$ cat src/rtl/mdr_ctrl.sv
// Memory data register with req/ack memory handshake and byte/half/word load formatting.
// Optional macro MDR_TIMEOUT_EN adds a bounded wait for mem_ack with an err pulse on expiry.
module mdr_ctrl #(
    parameter int DATA_W  = 32,
    parameter int TIMEOUT = 15
) (
    input  logic                clk,
    input  logic                clr,
    input  logic [DATA_W-1:0]   bus_in,
    input  logic                enable_MDRin,
    input  logic                read,
    input  logic                write,
    input  logic [1:0]          size,
    input  logic                sign_ext,
    input  logic [DATA_W-1:0]   mem_rdata,
    input  logic                mem_ack,
    output logic                mem_req,
    output logic                mem_we,
    output logic [DATA_W-1:0]   mem_wdata,
    output logic [DATA_W/8-1:0] mem_be,
    output logic [DATA_W-1:0]   output_Q,
    output logic                busy,
    output logic                done,
    output logic                err
);
    localparam int BE_W = DATA_W / 8;

    if (DATA_W < 16 || (DATA_W % 16) != 0 || TIMEOUT < 1 || TIMEOUT > 255) begin : g_bad_param
        $error("mdr_ctrl: DATA_W must be a multiple of 16 >= 16 and TIMEOUT in 1..255");
    end

    typedef enum logic [1:0] {IDLE, RD, WR} state_t;

    state_t     state;
    logic [1:0] size_q;
    logic       sign_q;

`ifdef MDR_TIMEOUT_EN
    localparam logic [7:0] LAST_CNT = 8'(TIMEOUT - 1);
    logic [7:0] wait_cnt;
    logic       err_q;
    assign err = err_q;
`else
    assign err = 1'b0;
`endif

    function automatic logic [DATA_W-1:0] format_load(input logic [DATA_W-1:0] d,
                                                       input logic [1:0] sz,
                                                       input logic sx);
        logic [DATA_W-1:0] r;
        r = d;
        case (sz)
            2'b00: for (int i = 8; i < DATA_W; i++) r[i] = sx & d[7];
            2'b01: for (int i = 16; i < DATA_W; i++) r[i] = sx & d[15];
            default: r = d;
        endcase
        return r;
    endfunction

    function automatic logic [BE_W-1:0] lane_enables(input logic [1:0] sz);
        logic [BE_W-1:0] b;
        b = '0;
        case (sz)
            2'b00: b[0] = 1'b1;
            2'b01: b[1:0] = 2'b11;
            default: b = '1;
        endcase
        return b;
    endfunction

    assign busy      = (state != IDLE);
    assign mem_wdata = output_Q;

    always_ff @(posedge clk) begin
        if (clr) begin
            state    <= IDLE;
            output_Q <= '0;
            mem_req  <= 1'b0;
            mem_we   <= 1'b0;
            mem_be   <= '0;
            done     <= 1'b0;
`ifdef MDR_TIMEOUT_EN
            wait_cnt <= '0;
            err_q    <= 1'b0;
`endif
        end else begin
            done <= 1'b0;
`ifdef MDR_TIMEOUT_EN
            err_q <= 1'b0;
`endif
            case (state)
                IDLE: begin
                    // read outranks write, which outranks a bus load; losers are dropped
                    if (read || write) begin
                        state    <= read ? RD : WR;
                        mem_req  <= 1'b1;
                        mem_we   <= ~read;
                        mem_be   <= lane_enables(size);
                        size_q   <= size;
                        sign_q   <= sign_ext;
`ifdef MDR_TIMEOUT_EN
                        wait_cnt <= '0;
`endif
                    end else if (enable_MDRin) begin
                        output_Q <= bus_in;
                    end
                end
                RD, WR: begin
                    if (mem_ack) begin
                        if (state == RD)
                            output_Q <= format_load(mem_rdata, size_q, sign_q);
                        mem_req <= 1'b0;
                        mem_we  <= 1'b0;
                        mem_be  <= '0;
                        done    <= 1'b1;
                        state   <= IDLE;
                    end
`ifdef MDR_TIMEOUT_EN
                    // an ack in the final allowed cycle is taken above before the abort
                    else if (wait_cnt == LAST_CNT) begin
                        mem_req <= 1'b0;
                        mem_we  <= 1'b0;
                        mem_be  <= '0;
                        err_q   <= 1'b1;
                        state   <= IDLE;
                    end else begin
                        wait_cnt <= wait_cnt + 8'd1;
                    end
`endif
                end
                default: state <= IDLE;
            endcase
        end
    end
endmodule

$ cat config.mk
export PLATFORM = ihp-sg13g2
export DESIGN_NAME = mdr_ctrl
export DESIGN_NICKNAME = d
export VERILOG_FILES = /design/src/rtl/mdr_ctrl.sv
export SDC_FILE = /design/constraint.sdc
export NUM_CORES = 1
export LEC_CHECK = 0
export BUFFER_PORTS_ARGS = -buffer_cell sg13g2_buf_4
export CORE_MARGIN = 20
export CORE_UTILIZATION = 43
export CTS_BUF_LIST = sg13g2_buf_4 sg13g2_buf_8 sg13g2_buf_16
export CTS_CLUSTER_DIAMETER = 200
export CTS_CLUSTER_SIZE = 6
export DETAILED_ROUTE_END_ITERATION = 10
export PLACE_DENSITY_LB_ADDON = 0.1
export SYNTH_ARGS = -nofsm -noshare
export SYNTH_HDL_FRONTEND = slang
export SYNTH_SLANG_ARGS = --single-unit
$ cat constraint.sdc
create_clock -name clk -period 1 [get_ports clk]
set_clock_uncertainty 0.05 [all_clocks]
set_input_delay 0.1 -clock clk [delete_from_list [all_inputs] [get_ports clk]]
set_output_delay 0.1 -clock clk [all_outputs]
set_load 0.1 [all_outputs]
==> results of run 1 <==
-- power groups by stage --
stage,Clock [mW],Sequential [mW],Combinational (mW)
5_1_grt,0.842,2.55,1.93
3_5_place_dp,0,2.57,1.76
4_1_cts,0.769,2.54,1.80
2_1_floorplan,0,2.93,0.865
3_3_place_gp,0,2.56,1.74
6_report,0.741,2.54,1.84
-- sequential cells by signal (all words and copies together) (netlist names) --
name       count
mem_be         3
sign_q         1
state          2
done           1
size_q         2
mem_we         1
mem_wdata     32
-- how the worst max path moves through the flow --
stage                     slack [ps]                         end             startpoint  cells after the start
final                            -80  mem_wdata[17]$_SDFFE_PP0P_  state[0]$_SDFFE_PP0P_                      6
after global routing            -150   mem_wdata[7]$_SDFFE_PP0P_  state[0]$_SDFFE_PP0P_                      5
after CTS                        -80  mem_wdata[17]$_SDFFE_PP0P_  state[0]$_SDFFE_PP0P_                      6
after detailed placement        -130  mem_wdata[19]$_SDFFE_PP0P_  state[0]$_SDFFE_PP0P_                      5
after global placement           -80   mem_wdata[3]$_SDFFE_PP0P_  state[0]$_SDFFE_PP0P_                      5
after floorplan                 -130         size_q[1]$_DFFE_PP_  state[0]$_SDFFE_PP0P_                      5
-- metal layers --
layer | GRT usage (%) | routed length, um | share of wire, % | vias up
Metal1 | - | - | - | 1333
Metal2 | 22.62 | 7063 | 57 | 1134
Metal3 | 12.29 | 5125 | 41 | 51
Metal4 | 0 | 186 | 1.5 | 0
Metal5 | 0 | 0 | 0 | -
-- cell usage in the layout, fill, tap and decap left out, types with 2 or more instances in the layout --
cell,synthesis,layout
tiehi,1,42
or2_1,4,2
inv_1,9,15
nand2_1,19,18
a21oi_1,6,4
dfrbpq_2,0,2
a21o_1,24,24
buf_8,1,8
buf_2,9,11
or2_2,0,2
and2_1,2,2
nor3_1,2,2
buf_1,43,24
a21oi_2,2,4
nor2_2,2,3
nor2b_1,2,2
nand2_2,2,3
o21ai_1,34,34
dfrbpq_1,42,40
nand3_1,4,4
nor2_1,14,13
a221oi_1,32,32
buf_4,4,158
nand2b_1,2,2
dlygate4sd3_1,0,3
mux2_1,12,12
-- repair_timing --
item | 4_1_cts | 5_1_grt
pin swaps | 24 | 7
gates resized for setup | 15 | 12
setup buffers | 6 | 3
hold endpoints to repair | 1 | 2
hold buffers | 1 | 2
setup endpoints to repair | 33 | 36
-- cell type report --
class	instances	area (sq um)
Fill cell	466	2765
Timing Repair Buffer	196	2720
Sequential cell	42	2061
Multi-Input combinational cell	167	1883
Tie cell	43	312.1
Clock buffer	9	130.6
Inverter	9	48.99
Clock inverter	6	32.66
-- logic make-up (layout without fill, tap and decap cells) --
| logic type | Yosys count | after routing | synth area share (%) |
|---|---|---|---|
| AND/OR/NAND/NOR | 55 | 55 | 10.18 |
| XOR/XNOR | 2 | 2 | 0.6512 |
| other | 2 | 43 | 0.3256 |
| AO/OA/AOI/OAI | 98 | 98 | 26.05 |
| multiplexers | 12 | 12 | 4.884 |
| buffers and inverters | 66 | 220 | 11.76 |
| flip-flops | 42 | 42 | 46.15 |
-- worst register-to-register path: stages (launching register included) --
cell and delay, ps:
dfrbpq_2 200, or2_1 120, o21ai_1 130, buf_2 110, a21oi_2 120, buf_8 120, a21o_1 120
-- through the flow --
step | hold WS [ps] | power [mW] | TNS, ps | worst slack [ps] | util, %
6_report | 17.62 | 5.118 | -1991 | -80.41 | 72.22
3_5_place_dp | 215.6 | 4.323 | -2278 | -133.6 | 68.01
2_1_floorplan | 144.4 | 3.792 | -972.5 | -134.1 | -
3_3_place_gp | 208.6 | 4.305 | -1461 | -80.84 | 68.01
5_1_grt | 0.3543 | 5.321 | -3915 | -151.8 | 72.22
4_1_cts | 2.395 | 5.109 | -1661 | -77.29 | 70.91
==> reports/metrics.cfg, run 1 <==
[cells_and_area]
drive_above_1_share_pct=40.68
synthToLayoutAreaGrowth_pct=61.25
antennaDiodeCount=0
instances_no_fill=472
design_area_sq_um=7189
nNetsFinal=541

[logic_synthesis]
yosys.area.top_type_share_pct=46.15
yosysTopAreaCell=dfrbpq_1
synthesis.instances=277
synth.distinct_cells=28
synthFlopType=dfrbpq_1
syn_area_per_cell_sq_um=16.09
ys_ff_latch=42
synthTopCellsByArea=dfrbpq_1 (46%), a221oi_1 (10%), buf_1 (7.0%)
synth_common_cells=buf_1 (43), dfrbpq_1 (42), o21ai_1 (34)
netlist_area_sq_um=4458
yosysSeqAreaShare_pct=46.15
yosys.cell_count.top_type=buf_1
synth_warnings=1

[drt]
vias=2518
first_pass_iters=4
wl_per_cell_um=26.22
wirelength_um=12380
ant_nets=0
drt_iter0_markers=133
drc=0
vias_per_cell=5.335

[placed_design]
placed_cell_area_sq_um=6770
dp_hpwl_um=10480
gp_congestion=0.5604
io_buffers=144
dp_cells=447

[floorplan]
dieHeight_um=141.8
tap_cells=0
core_area_sq_um=9954
start_util_pct=44.79
io_pins=146
die_area_sq_um=20110
std_cell_rows=26
dieWidth_um=141.8

[power]
p_leak_nw=241.5
seq_power_share_pct=49.6
vdd_drop_max_mv=5.196
clkPwrFrac_pct=14.5
power.switching_mw=1.674
switching_share_pct=32.70
power_density_nw_per_um2=712.0
internal-power_mw=3.444
p_comb_share_pct=36.0

[grt]
grt-ovfl-total=0
grt_pass1_wl_um=18450
antenna_found_initial=0
grt_pass1_vias=2621
grt_max_degree=9
grt.total_usage_pct=8.401

[min_path]
min_path_cells=3
hold_path.class=input pin to register
min_to=mem_be[2]$_SDFFE_PP0P_
worstHoldStart=size[1]

[sta]
drv_fanout=0
hold_violations=0
final-setup-viol-count=32
layout_min_cycle_time_ps=1080
max_slew.worst_pin.slew_ps=194.0
slew_headroom_pct=92.26
post-route-period-util_pct=108.0
setup_ws_ps=-80.41
rsz0062_at_grt=true
drv_slew=0
fmax_mhz=925.6

[worst_setup_path]
worst_path_max_delay_cell=dfrbpq_2
crit_arrival_ps=1140
critical_path.top_delay_family=compound AO/OA/AOI/OAI gates
rr_startpoint=state[0]$_SDFFE_PP0P_
worstSetupPathType=register to register
r2r_cells=6
crit_chain=or2_1 -> o21ai_1 -> buf_2 -> a21oi_2 -> buf_8 -> a21o_1
r2r_setup_slack_ps=-80
end_kind=register
required_ps=1060
crit_path_max_fanout=8
cp_num_buf_inv=2
slowest_delay_ps=200
cp-start-kind=register
reg2reg_to=mem_wdata[17]$_SDFFE_PP0P_

[clocking]
insertion_delay_ps=220
htree_levels=3
cts_tree=built
cts_buffers=9
cts_sinks=42
cts-root-buf=buf_4
cts_buffer_depth=2
clkTransAtPathRegs_ps=40

[status]
violations=negative setup slack
status=complete, but fails checks

[flow_run]
max-cap-violations=0

Power figures use the tool's default switching activity.
==> run 2, diff against run 1 <==
==> constraint.sdc (replaced) <==
create_clock -name clk -period 1 [get_ports clk]
set_clock_uncertainty 0.05 [all_clocks]
set_input_delay 0.15 -clock clk [delete_from_list [all_inputs] [get_ports clk]]
set_output_delay 0.15 -clock clk [all_outputs]
set_load 0.1 [all_outputs]
==> reports/metrics.cfg, run 2 (synthesis gave the netlist of run 1 again) <==
[flow_run]
max-cap-violations=0

[cells_and_area]
final_cell_mix=buf_4 (158), tiehi (42), dfrbpq_1 (40)
nNetsFinal=540
drive_above_1_share_pct=42.25
synthToLayoutAreaGrowth_pct=61.17
multi_input_area_sq_um=1891
antennaDiodeCount=0
nFillCells=483
seq_area_sq_um=2061
mostFrequentLayoutCell=buf_4
largest_reg_flops=32

[drt]
wl_per_cell_um=27.25
drt_iter0_markers=163
vias=2522
vias_per_cell=5.355
ant_nets=0
wirelength_um=12830
first_pass_iters=4
drc=0

[sta]
max_slew.worst_pin.slew_ps=187.1
hold_violations=0
drv_fanout=0
drv_slew=0
setup_ws_ps=-84.49
final-setup-viol-count=35
layout_min_cycle_time_ps=1084
post-route-period-util_pct=108.4
rsz0062_at_grt=true
fmax_mhz=922.1
slew_headroom_pct=92.54

[worst_setup_path]
cp-start-kind=register
worst_path_max_delay_cell=dfrbpq_2
crit_path_max_fanout=4
crit_chain=buf_8 -> xor2_1 -> buf_2 -> o21ai_1 -> a221oi_1 -> a21o_1
required_ps=1070
end_kind=register
worstSetupPathType=register to register
slowest_delay_ps=210
crit_arrival_ps=1150

[clocking]
cts-root-buf=buf_4
insertion_delay_ps=230
cts_buffers=9
postCtsHoldBufs=0
cts_tree=built
htree_levels=3
cts_buffer_depth=2
clkTransAtPathRegs_ps=50
cts_sinks=42

[floorplan]
tap_cells=0
start_util_pct=44.79
std_cell_rows=26
io_pins=146
dieHeight_um=141.8
die_area_sq_um=20110
dieWidth_um=141.8
core_area_sq_um=9954

[grt]
grt_pass1_wl_um=18910
grt_max_degree=9
grt-ovfl-total=0
grt.total_usage_pct=8.701
antenna_found_initial=0
grt_pass1_vias=2715

[power]
p_leak_nw=235.7
power_density_nw_per_um2=718.8
vdd_drop_max_mv=8.383
power.total_mw=5.164

[placed_design]
io_buffers=144
gp_congestion=0.5633
preCtsSetupSlack_ps=-135.6
dp_hpwl_um=10810

[status]
status=complete, but fails checks
violations=negative setup slack

[min_path]
hold_path.class=input pin to register

==> run 2: final timing paths <==
| check | start | cells past startpoint | end | slack, ps |
|---|---|---|---|---|
| setup / recovery | state[0]$_SDFFE_PP0P_ | 6 | mem_wdata[14]$_SDFFE_PP0P_ | -80 |
| hold / removal | mem_ack | 3 | done$_SDFF_PP0_ | 40 |
| setup reg to reg | state[0]$_SDFFE_PP0P_ | 6 | mem_wdata[14]$_SDFFE_PP0P_ | -80 |
| hold reg to reg | mem_we$_SDFFE_PP0P_ | 2 | mem_we$_SDFFE_PP0P_ | 270 |
==> run 2: routing by layer <==
metal	GRT usage, %	wire (um)	part of all wire, %	vias to the layer above
Metal5	0	0	0	-
Metal4	0	302	2.4	0
Metal3	12.43	5141	40	61
Metal2	23.82	7391	58	1130
Metal1	-	-	-	1331
==> run 2: cell type report <==
type                            count  share of cell area [%]
Timing Repair Buffer              195                   37.70
Multi-Input combinational cell    167                   26.31
Tie cell                           43                   4.343
Clock inverter                      6                  0.4545
Sequential cell                    42                   28.69
Inverter                            9                  0.6818
Clock buffer                        9                   1.818
==> run 2: where the power goes <==
part / switching, mW / internal, mW
combinational: 1.21 / 0.656
sequential: 0.0848 / 2.46
clock: 0.412 / 0.349
total: 1.70 / 3.46
==> run 2: through the flow <==
stage	setup TNS, ps	instances	area, sq um	hold WS (ps)	utilization, %
after global placement	-2021	449	6789	247.2	68.21
final	-1785	471	7185	39.15	72.18
after floorplan	-972.5	318	4850	194.4	-
after CTS	-1605	470	7134	40.94	71.67
after global routing	-4086	471	7185	26.67	72.18
after detailed placement	-2557	449	6789	246.2	68.21
==> run 2: repair_timing <==
action                                 CTS  global route
setup endpoints to repair               34            41
endpoints found under the hold margin    0             0
resized for setup                       21            11
setup buffers                            6             1
pin swaps                               22            12
==> run 2: critical path, delay by kind of cell, from the launching register on <==
kind	cells	cell delay [ps]
flops	1	210
compound gates	3	300
xor+xnor	1	170
buf+inv	2	230
==> run 3, diff against run 2 <==
--- a/config.mk
+++ b/config.mk
@@ -6,6 +6,7 @@
 export NUM_CORES = 1
 export LEC_CHECK = 0
 export BUFFER_PORTS_ARGS = -buffer_cell sg13g2_buf_4
+export CORE_ASPECT_RATIO = 1.1
 export CORE_MARGIN = 20
 export CORE_UTILIZATION = 43
 export CTS_BUF_LIST = sg13g2_buf_4 sg13g2_buf_8 sg13g2_buf_16
@@ -13,6 +14,8 @@
 export CTS_CLUSTER_SIZE = 6
 export DETAILED_ROUTE_END_ITERATION = 10
 export PLACE_DENSITY_LB_ADDON = 0.1
+export RECOVER_POWER = 25
+export REMOVE_ABC_BUFFERS = 1
 export SYNTH_ARGS = -nofsm -noshare
 export SYNTH_HDL_FRONTEND = slang
 export SYNTH_SLANG_ARGS = --single-unit
==> reports/metrics.cfg, run 3 (synthesis gave the netlist of run 1 again) <==
[grt]
grt.total_usage_pct=8.638
grt_busiest_layer=Metal2
grt_pass1_wl_um=19100
use_metal2_pct=22.86
grt_max_degree=9
grtUsagemetal4_pct=0
grt_use_metal3_pct=13.02
grt-ovfl-total=0
grt_pass1_vias=2640
antenna_found_initial=0

[sta]
fmax_mhz=907.2
layout_min_cycle_time_ps=1102
whs_ps=59.43
rsz0062_at_grt=true
slew_headroom_pct=91.07
drv_slew=0
setup_ws_ps=-102.3
max_slew.worst_pin.slew_ps=224.0
setup_tns_ps=-1730
post-route-period-util_pct=110.2
hold_violations=0
drv_fanout=0
final-setup-viol-count=33

[floorplan]
dieHeight_um=146.8
std_cell_rows=27
die_area_sq_um=20120
core_area_sq_um=9847
dieWidth_um=137.1
start_util_pct=45.27
tap_cells=0
io_pins=146

[drt]
first_pass_iters=4
wirelength_um=12610
wl_per_cell_um=26.33
drt_iter0_markers=187
ant_nets=0
vias=2534
drc=0
drt-metal2-wl_um=6930
route.metal4.wl_um=200
vias_per_cell=5.290
wl_metal3_um=5483

[power]
p_comb_share_pct=36.1
power_density_nw_per_um2=713.0
switching_share_pct=32.66
internal-power_mw=3.452
clkPwrFrac_pct=14.4
vdd_drop_max_mv=7.599
seq_power_share_pct=49.5
p_leak_nw=225.8
power.switching_mw=1.674

[worst_setup_path]
crit_path_max_fanout=7
worstSetupPathType=register to register
rr_startpoint=state[1]$_SDFFE_PP0P_
required_ps=1070
reg2reg_to=mem_wdata[11]$_SDFFE_PP0P_
r2r_cells=6
cp-start-kind=register
end_kind=register
crit_path_end=mem_wdata[11]$_SDFFE_PP0P_
critPathLaunch=state[1]$_SDFFE_PP0P_
r2r_setup_slack_ps=-100
crit_arrival_ps=1170

[clocking]
cts_buffers=9
cts_sinks=42
cts-root-buf=buf_4
htree_levels=3
cts_buffer_depth=2
clkTransAtPathRegs_ps=50
cts_tree=built
insertion_delay_ps=230

[cells_and_area]
drive_above_1_share_pct=40.50
final_util_pct=73.02
mostFrequentLayoutCell=buf_4
largest_reg_flops=32
nNetsFinal=548
synthToLayoutAreaGrowth_pct=61.29
antennaDiodeCount=0
multi_input_area_sq_um=1876
instances_no_fill=479
seq_area_sq_um=2061
nFillCells=484
final_cell_mix=buf_4 (138), tiehi (42), dfrbpq_1 (40)

[placed_design]
io_buffers=144
dp_cells=453
gp_congestion=0.6220
dp_hpwl_um=10670
preCtsSetupSlack_ps=-94.48

[flow_run]
max-cap-violations=0

[min_path]
hold_path.class=input pin to register
worstHoldStart=sign_ext

[status]
violations=negative setup slack
status=complete, but fails checks

-- run 3: cell types whose count changed in the layout (fill, tap and decap cells not counted), sizes merged --
cell  change
buf       +8
-- run 3: final cells by class --
cell class	count	area share, %
repair buffers	203	37.95
flip-flops and latches	42	28.67
multi-input cells	167	26.09
tie cells	43	4.340
clock buffers	9	1.817
inverters	9	0.6813
clock inverters	6	0.4542
-- run 3: how the worst min path moves through the flow --
stage	endpoint	cells past startpoint
floorplan	mem_be[1]$_SDFFE_PP0P_	1
global placement	mem_we$_SDFFE_PP0P_	2
detailed placement	mem_be[1]$_SDFFE_PP0P_	2
CTS	done$_SDFF_PP0_	3
global route	size_q[0]$_DFFE_PP_	2
finish	sign_q$_DFFE_PP_	2
-- run 3: what timing repair did --
| item | 4_1_cts | 5_1_grt |
|---|---|---|
| resized for setup | 15 | 11 |
| gates cloned | 0 | 0 |
| pin swaps | 27 | 23 |
| endpoints found under the setup margin | 39 | 39 |
| setup buffers | 7 | 4 |
| hold buffers | 0 | 0 |
-- run 3: stage by stage --
step                power, mW  instance area (sq um)
floorplan               3.666                   4280
global placement        4.345                   6866
detailed placement      4.368                   6866
CTS                     5.144                   7176
global route            5.304                   7190
finish                  5.127                   7190
-- run 3: power groups by stage --
stage               clock network [mW]  registers [mW]  logic (mW)
finish                           0.739            2.54        1.85
global route                     0.813            2.55        1.94
CTS                              0.751            2.54        1.85
detailed placement                   0            2.57        1.80
global placement                     0            2.56        1.78
floorplan                            0            3.34       0.322
-- run 3: worst max-delay path: stages, from the launching register on --
cell	delay [ps]
dfrbpq_2	210
buf_2	90
xnor2_1	120
buf_2	100
a21oi_2	150
a221oi_1	130
a21o_1	130
-- run 3: layer usage --
metal   share of wire [%]  vias to the layer above
Metal5                  0                        -
Metal4                1.6                        0
Metal3                 43                       45
Metal2                 55                     1142
Metal1                  -                     1347
